File: src/rtl/column_pkg.sv
// Shared types and constants for the column serializer: column count, index width, FSM states.
package column_pkg;

    localparam int NCOLS = 4;
    localparam int COL_W = 2;

    typedef enum logic {
        IDLE  = 1'b0,
        SHIFT = 1'b1
    } state_e;

endpackage

File: src/rtl/col_index_ctr.sv
// Wrapping column index counter with enable and synchronous clear; clear has priority.
module col_index_ctr
    import column_pkg::*;
(
    input  logic             clk,
    input  logic             reset,
    input  logic             clr_i,
    input  logic             en_i,
    output logic [COL_W-1:0] col_o
);

    logic [COL_W-1:0] col_q;
    logic [COL_W-1:0] col_d;

    // NOTE: every variable written here gets a default first, so no path leaves it unassigned and no latch is inferred.
    always_comb begin
        col_d = col_q;
        if (clr_i) begin
            col_d = '0;
        end else if (en_i) begin
            col_d = col_q + 1'b1;
        end
    end

    // NOTE: sequential state uses non-blocking assignment so every register samples pre-edge values.
    always_ff @(posedge clk) begin
        if (reset) begin
            col_q <= '0;
        end else begin
            col_q <= col_d;
        end
    end

    assign col_o = col_q;

endmodule

File: src/rtl/column_serializer.sv
// Serializes a packed 4-column row into elements, column 0 first, over a valid/ready stream.
// Define COLUMN_SERIALIZER_SKID_EN to add a one-row holding buffer for 4-cycle-per-row throughput.
module column_serializer
    import column_pkg::*;
#(
    parameter int ELEM_W = 8
) (
    input  logic                    clk,
    input  logic                    reset,
    input  logic                    in_valid,
    output logic                    in_ready,
    input  logic [NCOLS*ELEM_W-1:0] in_row,
    output logic                    out_valid,
    input  logic                    out_ready,
    output logic [ELEM_W-1:0]       out_data,
    output logic [COL_W-1:0]        out_col,
    output logic                    out_last
);

    state_e                  state_q;
    logic [NCOLS*ELEM_W-1:0] row_q;
    logic [COL_W-1:0]        col;
    logic                    accept;
    logic                    xfer;
    logic                    last_xfer;
    logic                    col_clr;

`ifdef COLUMN_SERIALIZER_SKID_EN
    logic [NCOLS*ELEM_W-1:0] buf_q;
    logic                    buf_full_q;

    assign in_ready = !reset && !buf_full_q;
`else
    assign in_ready = !reset && (state_q == IDLE);
`endif

    assign accept    = in_valid && in_ready;
    assign xfer      = out_valid && out_ready;
    assign last_xfer = xfer && out_last;
    assign col_clr   = accept && (state_q == IDLE);

    col_index_ctr u_col_index_ctr (
        .clk   (clk),
        .reset (reset),
        .clr_i (col_clr),
        .en_i  (xfer),
        .col_o (col)
    );

    // The index wraps to 0 on every column-3 transfer, so it already reads 0 whenever IDLE.
    assign out_valid = (state_q == SHIFT);
    assign out_col   = col;
    assign out_last  = out_valid && (col == COL_W'(NCOLS - 1));
    assign out_data  = out_valid ? row_q[int'(col)*ELEM_W +: ELEM_W] : '0;

    // NOTE: row payload registers are not reset; out_data is masked while IDLE so stale contents never escape.
    always_ff @(posedge clk) begin
        if (reset) begin
            state_q <= IDLE;
`ifdef COLUMN_SERIALIZER_SKID_EN
            buf_full_q <= 1'b0;
`endif
        end else begin
            unique case (state_q)
                IDLE: begin
                    if (accept) begin
                        row_q   <= in_row;
                        state_q <= SHIFT;
                    end
                end
                SHIFT: begin
`ifdef COLUMN_SERIALIZER_SKID_EN
                    if (last_xfer) begin
                        if (buf_full_q) begin
                            row_q      <= buf_q;
                            buf_full_q <= 1'b0;
                        end else if (accept) begin
                            row_q <= in_row;
                        end else begin
                            state_q <= IDLE;
                        end
                    end else if (accept) begin
                        buf_q      <= in_row;
                        buf_full_q <= 1'b1;
                    end
`else
                    if (last_xfer) begin
                        state_q <= IDLE;
                    end
`endif
                end
                default: state_q <= IDLE;
            endcase
        end
    end

endmodule

File: config.mk
export PLATFORM = ihp-sg13g2
export DESIGN_NAME = column_serializer
export DESIGN_NICKNAME = d
export VERILOG_FILES = /design/src/rtl/column_pkg.sv /design/src/rtl/col_index_ctr.sv /design/src/rtl/column_serializer.sv
export SDC_FILE = /design/constraint.sdc
export NUM_CORES = 1
export LEC_CHECK = 0
export ABC_AREA = 1
export CAP_MARGIN = 20
export CORE_MARGIN = 20
export CORE_UTILIZATION = 55
export DETAILED_ROUTE_END_ITERATION = 10
export DONT_BUFFER_PORTS = 1
export PLACE_DENSITY = 0.76
export SLEW_MARGIN = 20
export SYNTH_ARGS = -nofsm -noshare
export SYNTH_HDL_FRONTEND = slang
export SYNTH_SLANG_ARGS = --single-unit
File: constraint.sdc
create_clock -name clk -period 0.9 [get_ports clk]
set_clock_uncertainty 0.15 [all_clocks]
set_input_delay 0.18 -clock clk [delete_from_list [all_inputs] [get_ports clk]]
set_output_delay 0.18 -clock clk [all_outputs]
set_load 0.03 [all_outputs]
==> impl_metrics.json, run 1 <==
{
  "arrival_ns": 0.93,
  "violations": "setup timing",
  "power_density_mw_per_mm2": 825,
  "h-tree-depth": 3,
  "path_max_fanout": 8,
  "finalSetupViolations": 47,
  "synth_cells": 228,
  "first_pass_iters": 4,
  "layout.nets": 371,
  "port_buffers": 0,
  "multi_input_area_sq_mm": 0.00129,
  "ys_types": 17,
  "cts_tree": "built",
  "clkTransAtPathRegs_ns": 0.04,
  "taps": 0,
  "grt_pass1_vias": 1695,
  "fmax_ghz": 0.791,
  "clock_path_buffers": 2,
  "cell_internal_pwr_uw": 3200,
  "grt_first_pass_wirelength_um": 11000,
  "dieHeight_um": 117,
  "period_needed_ns": 1.26,
  "drc": 0,
  "diodes": 0,
  "fin_ws_ns": -0.364,
  "crit_path_end_kind": "output port",
  "regArea_sq_mm": 0.00172,
  "timing_worst_setup_path_type": "reg -> out",
  "pre_cts_ws_ns": -0.137,
  "rsz0062_at_grt": "true",
  "io_pins": 49,
  "worstMarginPinSlew_ns": 0.172,
  "antenna_found_initial": 0,
  "wl_metal3_um": 2860,
  "final_antenna_net_count": 0,
  "peakVddDrop_uv": 9340,
  "grt_max_degree": 9,
  "rows": 19,
  "track_usage_pct": 7.28,
  "p_leak_uw": 0.0908,
  "cts_buffers": 9,
  "place_congestion": 0.523,
  "chipWidth_um": 117,
  "synth.top_cells.by_area": "dfrbpq_1 52%, nand2_1 9.7%, o21ai_1 9.1%, nor2_1 5.7%, inv_1 5.6%",
  "syn_area_sq_mm": 0.00329,
  "crit_path_start_kind": "flop",
  "ys_ff_latch": 35,
  "wl_metal2_um": 4100,
  "swShare_pct": 20.2,
  "cp_data_required_time_ns": 0.57,
  "slew_viol_final": 0,
  "vias": 1707,
  "post-dp-hpwl_um": 4970,
  "p_switching_uw": 813,
  "period_share_pct": 140,
  "area_delta_synth_final_pct": 47.7,
  "slew_headroom_pct": 93.1,
  "post-route-util_pct": 88.3,
  "cts_sinks": 35,
  "drive_gt1_share_pct": 21.3,
  "die_area_sq_mm": 0.0138,
  "outcome": "finished with violations",
  "nFillCells": 172,
  "synth_area_per_cell_sq_um": 14.5,
  "hold_class": "in -> reg",
  "synth_top_area_cell": "dfrbpq_1",
  "ctsRootBufferMaster": "buf_4",
  "wl_metal4_um": 323,
  "max_cap_violations": 0,
  "clock_power_share_pct": 18.3,
  "wl_per_cell_um": 21.6,
  "drt_iter0_markers": 151,
  "seq_area_frac_synth_pct": 52.0,
  "fin_setup_tns_ns": -5.48,
  "yosysWarnings": 1,
  "combPwrFrac_pct": 17.7,
  "hold_ws_ns": 0.0409,
  "synth_top_area_share_pct": 52.0,
  "via_per_inst": 5.05,
  "drt_wl_total_um": 7290,
  "fanout_violations": 0,
  "hold_violations": 0,
  "p_seq_share_pct": 64.0,
  "start_util_pct": 59.7,
  "globalRouteOverflowTotal": 0,
  "core_area_sq_mm": 0.00552,
  "insertion_delay_ns": 0.21
}
==> sequential cells by signal (all words and copies together), names as in the netlist <==
name,count
row_q,32
u_col_index_ctr.col_o,2
out_valid,1
==> path summary, 6_finish.rpt <==
kind	start	end	slack (ns)	cells past startpoint
max	u_col_index_ctr.col_o[0]	out_data[4]	-0.36	5
min reg2reg	row_q[27]	row_q[27]	0.14	2
min	in_valid	row_q[28]	0.04	3
max reg2reg	out_valid	row_q[4]	-0.09	5
==> kinds of logic after synthesis <==
logic type	after synthesis	synth area share, %
other	1	0.220
flip-flops	35	52.0
buffers and inverters	49	12.1
AO/OA/AOI/OAI	34	9.36
AND/OR/NAND/NOR	109	26.3
==> critical path, cell delays in order, from the launching register on <==
cell	delay, ns
dfrbpq_2	0.26
buf_1	0.10
nor2_1	0.03
nor3_1	0.11
nor2_1	0.06
nor2b_2	0.15
==> what timing repair did <==
action,in CTS,in global routing
resized for setup,26,12
endpoints found under the setup margin,46,48
setup buffers,4,3
pin swaps,10,5
hold buffers,34,0
hold endpoints to repair,35,0
==> area by class of cell <==
cell class                      instances  share of cell area (%)
Sequential cell                        35                    35.3
Tie cell                               35                    5.22
Multi-Input combinational cell        143                    26.4
Inverter                               35                    4.17
Clock buffer                            9                    2.68
Clock inverter                          5                   0.559
Timing Repair Buffer                   76                    25.6
==> layer usage <==
metal | part of all wire, % | track usage, % | up-vias
Metal1 | - | - | 919
Metal2 | 56 | 19.8 | 742
Metal3 | 39 | 10.2 | 46
Metal4 | 4.4 | 0.445 | 0
Metal5 | 0 | 0 | -
==> synthesized netlist by cell type <==
master / instances
nand2_1: 44
dfrbpq_1: 35
inv_1: 34
o21ai_1: 33
nor2_1: 26
nand3_1: 16
nor3_1: 11
nor2b_1: 10
buf_2: 4
buf_4: 4
buf_8: 4
buf_1: 2
a21oi_1: 1
inv_4: 1
nand2_2: 1
nor2_2: 1
tiehi: 1
==> through the flow <==
stage | power (uW) | cells | instance area [sq um]
after floorplan | 2950 | 262 | 3710
after global placement | 3070 | 283 | 3870
after detailed placement | 3100 | 283 | 3870
after CTS | 3960 | 335 | 4760
after global routing | 4170 | 338 | 4870
final | 4020 | 338 | 4870
==> layout by cell type, fill, tap and decap left out, types with 4 or more instances in the layout <==
master,instances
nand2_1,41
inv_1,39
tiehi,35
dlygate4sd3_1,34
o21ai_1,33
dfrbpq_1,32
nor2_1,19
buf_8,19
nand3_1,16
buf_4,12
buf_1,10
nor2b_2,9
buf_2,9
nor2_2,8
nor3_2,6
nor3_1,5
nand2_2,4
==> power by group through the flow <==
stage | clock, uW | sequential (uW) | combinational, uW
floorplan | 0 | 2540 | 410
global placement | 0 | 2580 | 492
detailed placement | 0 | 2580 | 510
CTS | 747 | 2570 | 651
global route | 814 | 2590 | 771
finish | 736 | 2570 | 710
No activity file was read; power rests on OpenSTA's default activity.
==> run 2, diff against run 1 <==
==> constraint.sdc (replaced) <==
create_clock -name clk -period 0.9 [get_ports clk]
set_clock_uncertainty 0.15 [all_clocks]
set_input_delay 0.045 -clock clk [delete_from_list [all_inputs] [get_ports clk]]
set_output_delay 0.045 -clock clk [all_outputs]
set_load 0.03 [all_outputs]
==> run 2 against run 1 <==
  * Global-route usage is 0.42 points higher
  * The run still ends with setup timing unresolved
  * Highest routed layer unchanged
  * Hold slack better by 0.095 ns
  * Die area stayed put
  * Cell area is 6.2% higher
  * Critical endpoint unchanged
  * Wire length is 41% higher
  * Sequential share of layout area is 2.1 points lower
  * Sequential power hardly changed
==> impl_metrics.json, run 2 (synthesized netlist as in run 1, its figures left out) <==
{
  "outcome": "finished with violations",
  "violations": "setup timing",
  "post-dp-hpwl_um": 4970,
  "globalRouteOverflowTotal": 0,
  "drt_iter0_markers": 201,
  "postPlaceCellArea_sq_mm": 0.00371,
  "cp_data_required_time_ns": 0.70,
  "peakVddDrop_uv": 8060,
  "antenna_found_initial": 0,
  "hp-start": "reset",
  "clock_power_share_pct": 19.0,
  "r2r_cells": 5,
  "worstMarginPinSlew_ns": 0.180,
  "rows": 19,
  "mostFrequentLayoutCell": "inv_1",
  "drive_gt1_share_pct": 25.1,
  "start_util_pct": 59.7,
  "io_pins": 49,
  "p_leak_uw": 0.0897,
  "p_switching_uw": 1010,
  "fmax_ghz": 0.796,
  "combPwrFrac_pct": 20.6,
  "taps": 0,
  "period_needed_ns": 1.26,
  "via_per_inst": 5.90,
  "grt_first_pass_wirelength_um": 11600,
  "track_usage_pct": 7.70,
  "clock_path_buffers": 2,
  "worstReg2RegEnd": "row_q[26]",
  "max_cap_violations": 0,
  "path_max_fanout": 8,
  "place_congestion": 0.509,
  "grt_max_degree": 9,
  "fin_ws_ns": -0.357,
  "layout.nets": 368,
  "final_cell_mix": "39 x inv_1, 35 x tiehi, 34 x dlygate4sd3_1",
  "drt_wl_total_um": 10200,
  "wl_per_cell_um": 30.6,
  "finalSetupViolations": 46,
  "grt_pass1_vias": 1730,
  "vias": 1977,
  "hold_violations": 0,
  "cts_tree": "built",
  "timing_worst_setup_path_type": "reg -> out",
  "arrival_ns": 1.06,
  "final_antenna_net_count": 0,
  "area_delta_synth_final_pct": 56.9,
  "p_seq_share_pct": 60.4,
  "slew_headroom_pct": 92.8,
  "swShare_pct": 23.5,
  "drc": 0,
  "clkTransAtPathRegs_ns": 0.04,
  "cell_internal_pwr_uw": 3290,
  "insertion_delay_ns": 0.23,
  "finalPower_uw": 4300,
  "cts_buffers": 9,
  "post-route-util_pct": 93.7,
  "dieHeight_um": 117,
  "crit_path_end_kind": "output port",
  "final_area_sq_mm": 0.00517,
  "h-tree-depth": 3,
  "slew_viol_final": 0,
  "port_buffers": 0,
  "ctsRootBufferMaster": "buf_4",
  "reg2reg_from": "out_valid",
  "period_share_pct": 140,
  "largest_reg_flops": 32,
  "chipWidth_um": 117,
  "fanout_violations": 0,
  "diodes": 0,
  "rsz0062_at_grt": "true",
  "hold_class": "in -> reg",
  "min_to": "u_col_index_ctr.col_o[0]",
  "cts_sinks": 35,
  "rrSetupSlack_ns": -0.19,
  "power_density_mw_per_mm2": 832,
  "first_pass_iters": 4,
  "crit_path_start_kind": "flop",
  "hold_depth": 4,
  "die_area_sq_mm": 0.0138,
  "top_register": "row_q",
  "core_area_sq_mm": 0.00552
}
[run 2: changes by cell type in the layout (fill, tap and decap cells not counted), sizes merged]
cell and change:
buf -4, dlygate4sd2 +1
[run 2: metal layers]
layer	vias up	wire, um	global-route usage, %
Metal4	0	1110	0
Metal1	910	-	-
Metal3	135	3860	11.2
Metal5	-	0	0
Metal2	932	5270	20.8
[run 2: repair_timing]
action | CTS | global route
resized for setup | 39 | 45
setup buffers | 4 | 5
hold endpoints to repair | 35 | 0
setup endpoints to repair | 25 | 47
hold buffers | 35 | 0
pin swaps | 10 | 13
[run 2: through the flow]
stage	setup TNS, ns	worst slack (ns)	hold WS [ns]	std cells
5_1_grt	-7.79	-0.456	0.132	335
4_1_cts	-2.47	-0.213	0.138	330
2_1_floorplan	-3.48	-0.109	-0.00616	262
6_report	-6.22	-0.357	0.136	335
3_3_place_gp	0	0.0206	0.00658	277
3_5_place_dp	-0.0543	-0.0396	0.00917	277
[run 2: critical path: stages (launching register included)]
cell,delay [ns]
dfrbpq_2,0.26
buf_8,0.12
nand3_1,0.10
nand2_1,0.09
nor2_1,0.09
nor2b_2,0.17
[run 2: power by group through the flow]
stage / clock network [uW] / logic [uW] / registers [uW]
finish: 816 / 887 / 2600
global route: 876 / 934 / 2610
CTS: 783 / 688 / 2560
detailed placement: 0 / 483 / 2580
global placement: 0 / 464 / 2570
floorplan: 0 / 394 / 2540
[run 2: layout make-up]
cell class,instances,area (sq um)
clock buffer,9,131
clock inverter,5,27.2
fill,106,347
inverter,35,196
multi-input combinational,143,1340
sequential,35,1720
tie,35,254
timing repair buffer,73,1500
[run 2: how the worst max path moves through the flow]
stage / startpoint / depth (start not counted) / slack [ns] / to
after floorplan: out_valid / 5 / -0.11 / row_q[0]
after global placement: u_col_index_ctr.col_o[0] / 5 / 0.02 / out_data[2]
after detailed placement: out_valid / 5 / -0.04 / row_q[12]
after CTS: u_col_index_ctr.col_o[0] / 5 / -0.21 / out_data[6]
after global routing: u_col_index_ctr.col_o[1] / 5 / -0.46 / out_data[4]
final: u_col_index_ctr.col_o[1] / 5 / -0.36 / out_data[4]
==> run 3, diff against run 2 <==
Settings changed: MAX_ROUTING_LAYER set to Metal4.
==> run 3 against run 2 <==
  * The run still ends with setup timing unresolved
  * First-iteration DRC count is 38% lower
  * Sequential power hardly changed
  * Worst setup slack better by 0.11 ns
  * Hold slack worse by 0.067 ns
==> impl_metrics.json, run 3 (synthesized netlist as in run 1, its figures left out) <==
{
  "fin_ws_ns": -0.246,
  "r2r_cells": 5,
  "core_area_sq_mm": 0.00552,
  "grt_first_pass_wirelength_um": 11600,
  "p_leak_uw": 0.0884,
  "die_area_sq_mm": 0.0138,
  "drt_iter0_markers": 125,
  "track_usage_pct": 10.7,
  "slew_viol_final": 0,
  "final_antenna_net_count": 0,
  "worstMarginPinSlew_ns": 0.176,
  "cp_data_required_time_ns": 0.70,
  "peakVddDrop_uv": 5910,
  "drc": 0,
  "area_delta_synth_final_pct": 56.1,
  "rsz0062_at_grt": "true",
  "vias": 1880,
  "cts_sinks": 35,
  "hold_violations": 0,
  "antenna_found_initial": 0,
  "rows": 19,
  "ctsRootBufferMaster": "buf_4",
  "finalSetupViolations": 43,
  "wl_per_cell_um": 27.5,
  "cp-endpoint": "out_data[5]",
  "insertion_delay_ns": 0.22,
  "post-dp-hpwl_um": 4970,
  "port_buffers": 0,
  "finalNonFillerCells": 333,
  "hold_ws_ns": 0.0690,
  "grt_pass1_vias": 1750,
  "max_cap_violations": 0,
  "drt_wl_total_um": 9170,
  "place_congestion": 0.630,
  "clkTransAtPathRegs_ns": 0.04,
  "crit_path_start": "u_col_index_ctr.col_o[0]",
  "dieHeight_um": 117,
  "top_register": "row_q",
  "fanout_violations": 0,
  "period_share_pct": 127,
  "cts_tree": "built",
  "period_needed_ns": 1.15,
  "reg2reg_from": "out_valid",
  "h-tree-depth": 3,
  "largest_reg_flops": 32,
  "rrSetupSlack_ns": -0.10,
  "taps": 0,
  "io_pins": 49,
  "nFillCells": 112,
  "globalRouteOverflowTotal": 0,
  "drive_gt1_share_pct": 24.6,
  "chipWidth_um": 117,
  "via_per_inst": 5.65,
  "crit_path_start_kind": "flop",
  "path_max_fanout": 5,
  "grt_max_degree": 9,
  "fmax_ghz": 0.873,
  "hold_class": "in -> reg",
  "layout.nets": 366,
  "final_cell_mix": "39 x inv_1, 35 x tiehi, 34 x dlygate4sd3_1",
  "start_util_pct": 59.7,
  "crit_path_end_kind": "output port",
  "cts_buffers": 9,
  "diodes": 0,
  "violations": "setup timing",
  "fin_setup_tns_ns": -4.38,
  "mostFrequentLayoutCell": "inv_1",
  "dp.cells": 277,
  "slew_headroom_pct": 93.0,
  "outcome": "finished with violations",
  "timing_worst_setup_path_type": "reg -> out",
  "first_pass_iters": 4,
  "arrival_ns": 0.95,
  "worstReg2RegEnd": "row_q[31]",
  "clock_path_buffers": 2,
  "power_density_mw_per_mm2": 822
}
==> run 3: changes by cell type in the layout (fill, tap and decap cells not counted) <==
cell | before | now
nor3_2 | 7 | 6
buf_1 | 8 | 6
nand2_2 | 15 | 14
nor3_1 | 4 | 5
nand2_1 | 30 | 31
==> run 3: critical path, stage by stage (launching register included) <==
cell,delay (ns)
dfrbpq_2,0.23
buf_2,0.13
nor2_1,0.05
nor3_1,0.11
nor2_1,0.06
nor2b_2,0.14
==> run 3: worst min path at each step <==
stage / start / to / slack [ns] / depth (start not counted)
global route: reset / u_col_index_ctr.col_o[1] / 0.07 / 4
CTS: in_row[23] / row_q[23] / 0.14 / 3
detailed placement: in_row[23] / row_q[23] / 0.009 / 2
global placement: in_row[12] / row_q[12] / 0.007 / 2
floorplan: reset / in_ready / -0.006 / 1
finish: reset / u_col_index_ctr.col_o[0] / 0.07 / 4
==> run 3: report_power, final <==
part	total (uW)	internal, uW	switching, uW
sequential	2590	2450	137
combinational	860	454	406
clock	783	383	400
total	4230	3290	943
==> run 3: layer usage <==
layer / wire length (um) / share of wire (%) / vias to the layer above / track usage, %
Metal1: - / - / 907 / -
Metal2: 4740 / 52 / 882 / 20.3
Metal3: 3600 / 39 / 91 / 11.5
Metal4: 822 / 9.0 / 0 / 0
Metal5: 0 / 0 / - / -
==> run 3: per-stage QoR <==
stage	worst slack, ns	util (%)	total power [uW]	instance area [sq um]
after CTS	-0.213	87.0	4030	4800
after floorplan	-0.109	-	2940	3640
final	-0.246	93.3	4230	5140
after detailed placement	-0.0396	67.2	3060	3710
after global placement	0.0206	67.2	3040	3710
after global routing	-0.330	93.3	4370	5140
==> run 3: layout make-up <==
class | instances | area [sq um] | area share [%]
inverters | 35 | 196 | 3.81
multi-input cells | 143 | 1330 | 25.9
repair buffers | 71 | 1490 | 28.9
clock buffers | 9 | 131 | 2.54
flip-flops and latches | 35 | 1720 | 33.4
clock inverters | 5 | 27.2 | 0.529
tie cells | 35 | 254 | 4.94
==> run 3: what timing repair did <==
item                       CTS  global route
setup buffers                4             3
gates resized for setup     39            43
hold endpoints to repair    35             0
setup endpoints to repair   25            47
pin swaps                   10            12
hold buffers                35             0
